## config.mk

```make
export PLATFORM = asap7
export DESIGN_NAME = counter_flat
export DESIGN_NICKNAME = d
export VERILOG_FILES = /design/src/rtl/counter_if.sv /design/src/rtl/counter.sv /design/src/flat_wrapper.sv
export SDC_FILE = /design/constraint.sdc
export NUM_CORES = 1
export LEC_CHECK = 0
export BUFFER_PORTS_ARGS = -buffer_cell BUFx3_ASAP7_75t_R
export CORE_MARGIN = 1
export CORE_UTILIZATION = 44
export CORNER = BC
export CTS_CLUSTER_DIAMETER = 20
export CTS_CLUSTER_SIZE = 24
export DETAILED_ROUTE_END_ITERATION = 6
export PLACE_DENSITY = 0.82
export SYNTH_ARGS = -nofsm -noshare
export SYNTH_HDL_FRONTEND = slang
export SYNTH_SLANG_ARGS = --single-unit
export TNS_END_PERCENT = 100
```

## constraint.sdc

```tcl
# times in ps, capacitances in fF
create_clock -name clk -period 160 [get_ports clk]
set_input_delay 8 -clock clk [delete_from_list [all_inputs] [get_ports clk]]
set_output_delay 8 -clock clk [all_outputs]
set_load 10 [all_outputs]
```

## src/rtl/counter_if.sv

```systemverilog
// Counter bus: count-control inputs and registered count/overflow outputs.
// With COUNTER_OVF_TALLY_EN defined the bus also carries the saturating
// wrap tally ovf_tally.
interface counter_if #(
    parameter int unsigned WIDTH = 8
);
    logic             enable;
    logic             load;
    logic [WIDTH-1:0] load_value;
    logic [WIDTH-1:0] count;
    logic             overflow;
`ifdef COUNTER_OVF_TALLY_EN
    logic [7:0]       ovf_tally;

    modport master (
        output enable, load, load_value,
        input  count, overflow, ovf_tally
    );

    modport slave (
        input  enable, load, load_value,
        output count, overflow, ovf_tally
    );
`else
    modport master (
        output enable, load, load_value,
        input  count, overflow
    );

    modport slave (
        input  enable, load, load_value,
        output count, overflow
    );
`endif
endinterface

```

## src/rtl/counter.sv

```systemverilog
// Loadable, enable-gated binary up-counter, modulo 2**WIDTH, with a
// registered one-cycle overflow pulse after each MAX->0 wrap.
// Optional feature macro: COUNTER_OVF_TALLY_EN adds an 8-bit saturating
// count of wraps (ovf_tally), cleared only by rst.
module counter #(
    parameter int unsigned WIDTH = 8
) (
    input  logic      clk,
    input  logic      rst,
    counter_if.slave  bus
);

    localparam logic [WIDTH-1:0] CountMax = '1;

    logic [WIDTH-1:0] count_q, count_d;
    logic             overflow_q, overflow_d;

    // Next state: load beats enable; wrap at MAX raises overflow for one cycle.
    always_comb begin
        count_d    = count_q;
        overflow_d = 1'b0;
        if (bus.load) begin
            count_d = bus.load_value;
        end else if (bus.enable) begin
            if (count_q == CountMax) begin
                count_d    = '0;
                overflow_d = 1'b1;
            end else begin
                count_d = count_q + 1'b1;
            end
        end
    end

    // State register with asynchronous active-high reset.
    always_ff @(posedge clk or posedge rst) begin
        if (rst) begin
            count_q    <= '0;
            overflow_q <= 1'b0;
        end else begin
            count_q    <= count_d;
            overflow_q <= overflow_d;
        end
    end

    assign bus.count    = count_q;
    assign bus.overflow = overflow_q;

`ifdef COUNTER_OVF_TALLY_EN
    logic [7:0] tally_q, tally_d;

    // Tally bumps on every wrap edge and sticks at 255; load leaves it alone.
    always_comb begin
        tally_d = tally_q;
        if (overflow_d && (tally_q != 8'hFF)) begin
            tally_d = tally_q + 8'd1;
        end
    end

    // Tally register, cleared only by reset.
    always_ff @(posedge clk or posedge rst) begin
        if (rst) begin
            tally_q <= 8'd0;
        end else begin
            tally_q <= tally_d;
        end
    end

    assign bus.ovf_tally = tally_q;
`endif

endmodule

```

## src/flat_wrapper.sv

```systemverilog
// flat-port wrapper written by rule: the top's interface ports become plain ports
module counter_flat 
#(
    parameter int unsigned WIDTH = 8
)
  (clk, rst, bus_enable, bus_load, bus_load_value, bus_count, bus_overflow);
  counter_if #(.WIDTH(WIDTH)) bus_i ();
  input  logic clk;
  input  logic rst;
  input wire logic [$bits(bus_i.enable)-1:0] bus_enable;
  input wire logic [$bits(bus_i.load)-1:0] bus_load;
  input wire logic [$bits(bus_i.load_value)-1:0] bus_load_value;
  output wire logic [$bits(bus_i.count)-1:0] bus_count;
  output wire logic [$bits(bus_i.overflow)-1:0] bus_overflow;
  assign bus_i.enable = bus_enable;
  assign bus_i.load = bus_load;
  assign bus_i.load_value = bus_load_value;
  assign bus_count = bus_i.count;
  assign bus_overflow = bus_i.overflow;
  counter #(.WIDTH(WIDTH)) u_core (.clk(clk), .rst(rst), .bus(bus_i));
endmodule
```

==> impl_results.md, run 1 <==
* Width of the chip at 6.16 µm
* Fraction of synthesis flops using an asynchronous set or reset pin at 100%
* Period minus WS final at 161 ps
* Die area at 37.9 µm²
* Minimum hold slack at 0.291 ps
* Pre-Repair DR Iteration Count at 1
* Crit-path slowest cell: DFFASRHQNx1_ASAP7_75t_R
* Required time worst endpoint at 176 ps
* First-pass GRT wire length at 259 µm
* Transition time at the pin with the least slew margin at 55.8 ps
* Final Hold Fails at 0
* Core area at 16.6 µm²
* TritonCTS clock tree: built
* Worst IR Drop VDD at 5270 µV
* Total Routed Length at 153 µm
* Multi-input logic area at 3.46 µm²
* Bufs on Longest Clock Path at 2
* # DRC at 0
* Via count normalized by instance count at 5.11
* Starting density of the core at 45.8%
* Startpoint kind of the worst setup timing path: register
* Cell with the most instances after synthesis: INVx1_ASAP7_75t_R
* Setup violators final at 1
* Post-route ant nets at 0
* Slowest Stage Delay on Critical Path at 44 ps
* Critical Setup Path Class: reg -> reg
* Number of pins exceeding their max-slew limit in the final report at 0
* Most used standard cells in the synthesized netlist: 13 x INVx1_ASAP7_75t_R, 9 x DFFASRHQNx1_ASAP7_75t_R, 6 x AND2x2_ASAP7_75t_R, 6 x AO21x1_ASAP7_75t_R
* Top cells by area in the synthesized netlist: DFFASRHQNx1_ASAP7_75t_R 45%, INVx1_ASAP7_75t_R 7.5%, AND2x2_ASAP7_75t_R 6.9%, AO21x1_ASAP7_75t_R 6.9%, XNOR2x1_ASAP7_75t_R 6.9%
* Net total in the final layout at 110
* Count of boundary I/O pins at 21
* Yosys warnings at 1
* Setup repair after global routing missed its margin: yes
* Proportion of layout cells with a drive suffix above 1 at 51.5%
* Antenna Diode Count at 0
* Ordered list of cells on the worst path: OR4x2, OR4x2, OR4x1, INVx2
* Worst slew margin relative to its limit at 82.6%
* Unique cell type count in the Yosys netlist at 18
* Average size of a mapped cell at 0.136 µm²
* Clock slew seen by the registers of the worst setup and hold paths at 14 ps
* Failing checks: setup timing
* Dominant cell type by area after synthesis: DFFASRHQNx1_ASAP7_75t_R
* Wire length per cell after detailed routing at 1.20 µm
* Count of routing violations after the opening detailed-route iteration at 0
* Part of the Yosys area used for sequential elements at 44.8%
* CP Capture Type: register
* Count of buffers inserted at the top-level ports at 20
* Post-detailed-placement half-perimeter wirelength at 124 µm
* Worst setup skew after layout at 1.99 ps
* Final setup slack of the worst path at -1.30 ps
* Maximum achievable frequency at 6200 MHz
* Pin count of the biggest net entering global routing at 11
* Maximum fanout encountered on the critical timing path at 4
* Leftover overflow at the end of global routing at 0
* GRT Resource Usage Total at 5.72%
* H-tree levels at 1
* Worst EP arrival at 177 ps
* Result of the run: finished with violations
* Max-Cap Viols at 0
* Number of global-route vias before repair at 658
* Most frequent CP cell: OR4x2_ASAP7_75t_R
* Total number of clock tree sinks at 9
* Routed length on M3 at 75 µm
* Hold WC Path Type: in -> async
* Share of the clock period used by the worst path at 101%
* Layout Area Growth over Synthesis at 52.7%
* Later-pin clock latency in the skew report at 29 ps
* Worst slack after detailed placement at 0.293 ps
* Total standard cell area after synthesis at 7.61 µm²
* Post-layout utilization of the core at 69.9%
* Buffer type at the clock tree root: BUFx2_ASAP7_75t_R
* Gp weighted congestion at 0.466
* Routed length on M4 at 21 µm
* Post-synthesis instance total at 56
* Top FF cell, synth: DFFASRHQNx1_ASAP7_75t_R
* Num rows at 15
* Total power per unit cell area at 21,700 nW/µm²
* WL M2 at 48 µm
* Leakage at 6.21 nW
* TritonCTS Buffers at 3
* Number of vias in the routed layout at 649
* FF+latch count, synth at 9
* Combined flip-flop and latch cell area at 3.41 µm²
* Top-area cell type share of the netlist area at 44.8%
* Fillers at 99
* Die Y at 6.16 µm
[timing repair]
action	in CTS	in global routing
endpoints found under the hold margin	11	0
pin swaps	1	0
setup buffers	2	1
resized for setup	0	0
endpoints found under the setup margin	1	1
hold buffers	4	0
[placed cells by master, fill, tap and decap left out]
cell | netlist | routed
OR3x4_ASAP7_75t_R | 1 | 1
OR4x2_ASAP7_75t_R | 3 | 3
AND2x2_ASAP7_75t_R | 6 | 6
AO21x1_ASAP7_75t_R | 6 | 6
OR3x1_ASAP7_75t_R | 1 | 1
OR4x1_ASAP7_75t_R | 1 | 1
OR5x1_ASAP7_75t_R | 1 | 1
OAI21x1_ASAP7_75t_R | 2 | 2
XNOR2x1_ASAP7_75t_R | 3 | 3
BUFx2_ASAP7_75t_R | 1 | 8
XNOR2x2_ASAP7_75t_R | 3 | 3
DFFASRHQNx1_ASAP7_75t_R | 9 | 9
INVx1_ASAP7_75t_R | 13 | 13
AND3x1_ASAP7_75t_R | 2 | 2
OA21x2_ASAP7_75t_R | 1 | 1
BUFx3_ASAP7_75t_R | 0 | 26
INVx2_ASAP7_75t_R | 1 | 1
AO21x2_ASAP7_75t_R | 1 | 1
TIEHIx1_ASAP7_75t_R | 1 | 9
[cell type report]
cell class,count,area share [%]
inverter,14,5.40
timing repair buffer,30,22.1
tie,9,3.39
sequential,9,29.4
clock buffer,4,2.51
tap,30,7.53
multi-input combinational,31,29.7
[kinds of logic after synthesis]
| group | Yosys count | synth area share, % |
|---|---|---|
| AOI/OAI and AO/OA | 10 | 12.6 |
| xor gates and xnor gates | 6 | 13.2 |
| buffers and inverters | 15 | 9.20 |
| DFF | 9 | 44.8 |
| other | 1 | 0.575 |
| and+or+nand+nor | 15 | 19.5 |
[final timing paths]
kind	startpoint	end	slack, ps	depth (start not counted)
worst min register to register	u_core.bus.count[7]$_DFFE_PP0P_	u_core.bus.overflow$_DFF_PP0_	48	2
worst max-delay path	u_core.bus.count[3]$_DFFE_PP0P_	u_core.bus.overflow$_DFF_PP0_	-1	4
max in group asynchronous	rst	u_core.bus.count[2]$_DFFE_PP0P_	147	3
worst max register to register	u_core.bus.count[3]$_DFFE_PP0P_	u_core.bus.overflow$_DFF_PP0_	-1	4
min in group clk	bus_load_value[6]	u_core.bus.count[6]$_DFFE_PP0P_	1	3
worst min-delay path	rst	u_core.bus.count[6]$_DFFE_PP0P_	0.3	3
[registers in the layout, summed over array words and instances (netlist names)]
signal / flops
u_core.bus.count: 8
u_core.bus.overflow: 1
[critical path, delay by kind of cell, from the launching register on]
family	cells	cell delay [ps]
buffers and inverters	1	6
DFF	1	44
and+or+nand+nor	3	98
[per-layer routing]
| layer | vias to the layer above | track usage (%) | share of wire [%] |
|---|---|---|---|
| M7 | - | 0 | 0 |
| M6 | 0 | 0 | 0 |
| M5 | 0 | 2.67 | 5.2 |
| M4 | 14 | 2.72 | 14 |
| M3 | 51 | 11.8 | 49 |
| M2 | 340 | 10.9 | 31 |
| M1 | 244 | - | - |
[metrics by stage]
stage               instance area [µm²]  std cells  total power (W)  setup TNS [ps]
global route                       11.6        127         0.000260           -3.19
detailed placement                 10.8        116         0.000185               0
finish                             11.6        127         0.000253           -1.30
global placement                   10.8        116         0.000184               0
CTS                                11.5        126         0.000251               0
floorplan                          7.96         64         0.000154           -16.4
[where the power goes]
part           leakage, nW  switching (W)  internal, W
Sequential            1.03     0.00000637    0.0000749
Clock                0.174      0.0000298    0.0000330
Combinational         5.01      0.0000594    0.0000490
Power figures use the tool's default switching activity.
==> run 2, diff against run 1 <==
--- a/config.mk
+++ b/config.mk
@@ -5,14 +5,16 @@
 export SDC_FILE = /design/constraint.sdc
 export NUM_CORES = 1
 export LEC_CHECK = 0
+export ABC_AREA = 1
 export BUFFER_PORTS_ARGS = -buffer_cell BUFx3_ASAP7_75t_R
 export CORE_MARGIN = 1
-export CORE_UTILIZATION = 44
+export CORE_UTILIZATION = 45
 export CORNER = BC
 export CTS_CLUSTER_DIAMETER = 20
 export CTS_CLUSTER_SIZE = 24
 export DETAILED_ROUTE_END_ITERATION = 6
-export PLACE_DENSITY = 0.82
+export PLACE_DENSITY = 0.81
+export RECOVER_POWER = 25
 export SYNTH_ARGS = -nofsm -noshare
 export SYNTH_HDL_FRONTEND = slang
 export SYNTH_SLANG_ARGS = --single-unit
==> run 2 against run 1 <==
  * Critical path depth unchanged
  * Clock power increased by 1%
  * Largest cell class unchanged
  * Maximum frequency increased by 16%
  * Highest routed layer unchanged
  * The flow now finishes without violations
  * Core utilization decreased by 4.1 points
  * Final cell count increased by 3.9%
  * Clock skew decreased by 1.2 ps
  * Combinational power increased by 9%
==> impl_results.md, run 2 <==
* Result of the run: completed
* Gp weighted congestion at 0.481 (+3.1%)
* Max FFs per register at 8 (unchanged)
* Width of the chip at 6.47 µm (+5.1%)
* Final Hold Fails at 0 (unchanged)
* WL M2 at 60 µm (+25%)
* Bufs on Longest Clock Path at 2 (unchanged)
* Dpl cell area at 11.9 µm² (+10%)
* Hold WC Path Type: in -> reg
* Startpoint kind of the worst setup timing path: register
* TritonCTS Buffers at 3 (unchanged)
* Count of boundary I/O pins at 21 (unchanged)
* Core area at 19.1 µm² (+15%)
* Cells after DPL at 122 (+5.2%)
* Number of vias in the routed layout at 689 (+6.2%)
* Count of routing violations after the opening detailed-route iteration at 4 (+4)
* Worst setup skew after layout at 0.834 ps (-1.16 ps)
* Number of global-route vias before repair at 701 (+6.5%)
* Crit-path slowest cell: DFFASRHQNx1_ASAP7_75t_R
* Pin count of the biggest net entering global routing at 11 (unchanged)
* Average size of a mapped cell at 0.143 µm² (+5.1%)
* Post-synthesis instance total at 63 (+13%)
* CP Capture Type: register
* First-pass GRT wire length at 291 µm (+12%)
* Pre-Repair DR Iteration Count at 2 (+1)
* Total standard cell area after synthesis at 9.00 µm² (+18%)
* Part of the Yosys area used for sequential elements at 37.9% (-6.9 points)
* Top-area cell type share of the netlist area at 37.9% (-6.9 points)
* H-tree levels at 1 (unchanged)
* Worst EP arrival at 155 ps (-23 ps)
* FF+latch count, synth at 9 (unchanged)
* Num rows at 16 (+1)
* Most common library cell in the layout ignoring fill and taps: BUFx3_ASAP7_75t_R
* Total power per unit cell area at 21,400 nW/µm² (-1.4%)
* Transition time at the pin with the least slew margin at 57.1 ps (+1.35 ps)
* Count of buffers inserted at the top-level ports at 20 (unchanged)
* Max-Cap Viols at 0 (unchanged)
* Starting density of the core at 47.0% (+1.2 points)
* Fraction of synthesis flops using an asynchronous set or reset pin at 100% (unchanged)
* TritonCTS clock tree: built
* # DRC at 0 (unchanged)
* Worst IR Drop VDD at 6580 µV (+25%)
* Via count normalized by instance count at 5.22 (+2.1%)
* Setup TNS at 0 ps (+1.30 ps)
* Post-route cell area at 12.6 µm² (+8.4%)
* Later-pin clock latency in the skew report at 28 ps (about the same)
* Routed length on M3 at 80 µm (+6.7%)
* Maximum achievable frequency at 7190 MHz (+16%)
* Number of pins exceeding their max-slew limit in the final report at 0 (unchanged)
* Leftover overflow at the end of global routing at 0 (unchanged)
* Unique cell type count in the Yosys netlist at 21 (+3)
* Critical Setup Path Class: reg -> reg
* Antenna Diode Count at 0 (unchanged)
* Dominant cell type by area after synthesis: DFFASRHQNx1_ASAP7_75t_R
* Setup violators final at 0 (-1)
* Quantity of gates resized following cts at 0 (unchanged)
* Leakage at 5.98 nW (-3.8%)
* Post-route ant nets at 0 (unchanged)
* Top FF cell, synth: DFFASRHQNx1_ASAP7_75t_R
* Routed length on M4 at 18 µm (-14%)
* Wire length per cell after detailed routing at 1.28 µm (+6.3%)
* Setup repair after global routing missed its margin: no
* Top cells by area in the synthesized netlist: DFFASRHQNx1_ASAP7_75t_R 38%, OAI21x1_ASAP7_75t_R 10%, AOI22x1_ASAP7_75t_R 6.5%, XOR2x2_ASAP7_75t_R 5.3%, INVx1_ASAP7_75t_R 4.4%
* Die area at 41.9 µm² (+10%)
* Post-detailed-placement half-perimeter wirelength at 128 µm (+3.6%)
* Yosys warnings at 1 (unchanged)
* Slowest Stage Delay on Critical Path at 56 ps (+12 ps)
* Net total in the final layout at 113 (+2.7%)
* Total Routed Length at 169 µm (+10%)
* GRT Resource Usage Total at 5.63% (-0.089 points)
* Share of the clock period used by the worst path at 86.9% (-14 points)
* Total number of clock tree sinks at 9 (unchanged)
* Buffer type at the clock tree root: BUFx2_ASAP7_75t_R
* Required time worst endpoint at 176 ps (about the same)
* Most frequent cells in the layout: 19 x BUFx3_ASAP7_75t_R, 11 x BUFx2_ASAP7_75t_R, 9 x INVx1_ASAP7_75t_R, 9 x DFFASRHQNx1_ASAP7_75t_R, 9 x TIEHIx1_ASAP7_75t_R
* Ordered list of cells on the worst path: NOR2x2, NAND2x2, NOR2x1, AND3x1
* Layout Area Growth over Synthesis at 40.0%
* Period minus WS final at 139 ps (-22.3 ps)
* Number of non-filler instances in the completed layout at 132 (+3.9%)
* Clock slew seen by the registers of the worst setup and hold paths at 14 ps (about the same)
* Die Y at 6.47 µm (+5.1%)
* Maximum fanout encountered on the critical timing path at 4 (unchanged)
* Most used standard cells in the synthesized netlist: 9 x DFFASRHQNx1_ASAP7_75t_R, 9 x INVx1_ASAP7_75t_R, 8 x OAI21x1_ASAP7_75t_R
* Worst slew margin relative to its limit at 82.1% (-0.42 points)
* Proportion of layout cells with a drive suffix above 1 at 48.0% (-3.5 points)
[run 2: cell count changes after synthesis, sizes merged, moves of 2 or more]
cell   delta
XOR2      +4
AO22      +2
NOR2      +6
AOI22     +4
OR3       -2
OR4       -4
OAI21     +6
AO21      -4
NAND2     +6
AND2      -4
XNOR2     -6
[run 2: critical path: cells and delay by family (launching register included)]
family,cells,cell delay (ps)
and+or+nand+nor,4,69
DFF,1,56
[run 2: where the power goes]
group | internal [W] | switching (W)
Sequential | 0.0000756 | 0.0000124
Combinational | 0.0000471 | 0.0000713
Clock | 0.0000331 | 0.0000304
Total | 0.000156 | 0.000114
[run 2: cell families after synthesis]
| kind of cell | after synthesis | share of synthesized area (%) |
|---|---|---|
| AO/OA/AOI/OAI | 19 | 26.1 |
| flip-flops | 9 | 37.9 |
| XOR/XNOR | 4 | 7.29 |
| AND/OR/NAND/NOR | 16 | 19.6 |
| other | 1 | 0.486 |
| buffers and inverters | 14 | 8.59 |
[run 2: path summary, 6_finish.rpt]
path	startpoint	to	slack [ps]	depth (start not counted)
max reg2reg	u_core.bus.count[0]$_DFFE_PP0P_	u_core.bus.overflow$_DFF_PP0_	21	4
min in group asynchronous	rst	u_core.bus.count[4]$_DFFE_PP0P_	2	3
max in group asynchronous	rst	u_core.bus.count[2]$_DFFE_PP0P_	146	3
min	bus_load	u_core.bus.count[6]$_DFFE_PP0P_	1	3
min reg2reg	u_core.bus.count[5]$_DFFE_PP0P_	u_core.bus.count[5]$_DFFE_PP0P_	55	2
max	u_core.bus.count[0]$_DFFE_PP0P_	u_core.bus.overflow$_DFF_PP0_	21	4
[run 2: metal layers]
layer | track usage [%] | up-vias | share of wire [%]
M6 | 0 | 0 | 0
M1 | - | 265 | -
M7 | 0 | - | 0
M2 | 9.81 | 372 | 36
M4 | 3.40 | 12 | 11
M5 | 3.18 | 0 | 5.3
M3 | 11.4 | 40 | 47
[run 2: cell type report]
cell class	instances	area (µm²)
multi-input combinational	39	4.77
timing repair buffer	26	2.17
sequential	9	3.41
fill	113	6.53
inverter	13	0.627
tap	32	0.933
tie	9	0.394
clock buffer	4	0.292
[run 2: through the flow]
stage | utilization [%] | setup slack, ps | hold WS, ps | total power (W)
after global placement | 62.1 | 24.7 | 19.2 | 0.000204
final | 65.9 | 21.0 | 1.44 | 0.000270
after global routing | 65.9 | 15.8 | 0.801 | 0.000280
after floorplan | - | 15.9 | 5.14 | 0.000179
after detailed placement | 62.1 | 21.7 | 20.3 | 0.000205
after CTS | 65.9 | 20.5 | 1.11 | 0.000272
[run 2: timing repair]
action,in CTS,in global routing
hold endpoints to repair,14,0
hold buffers,6,0
setup buffers,0,0
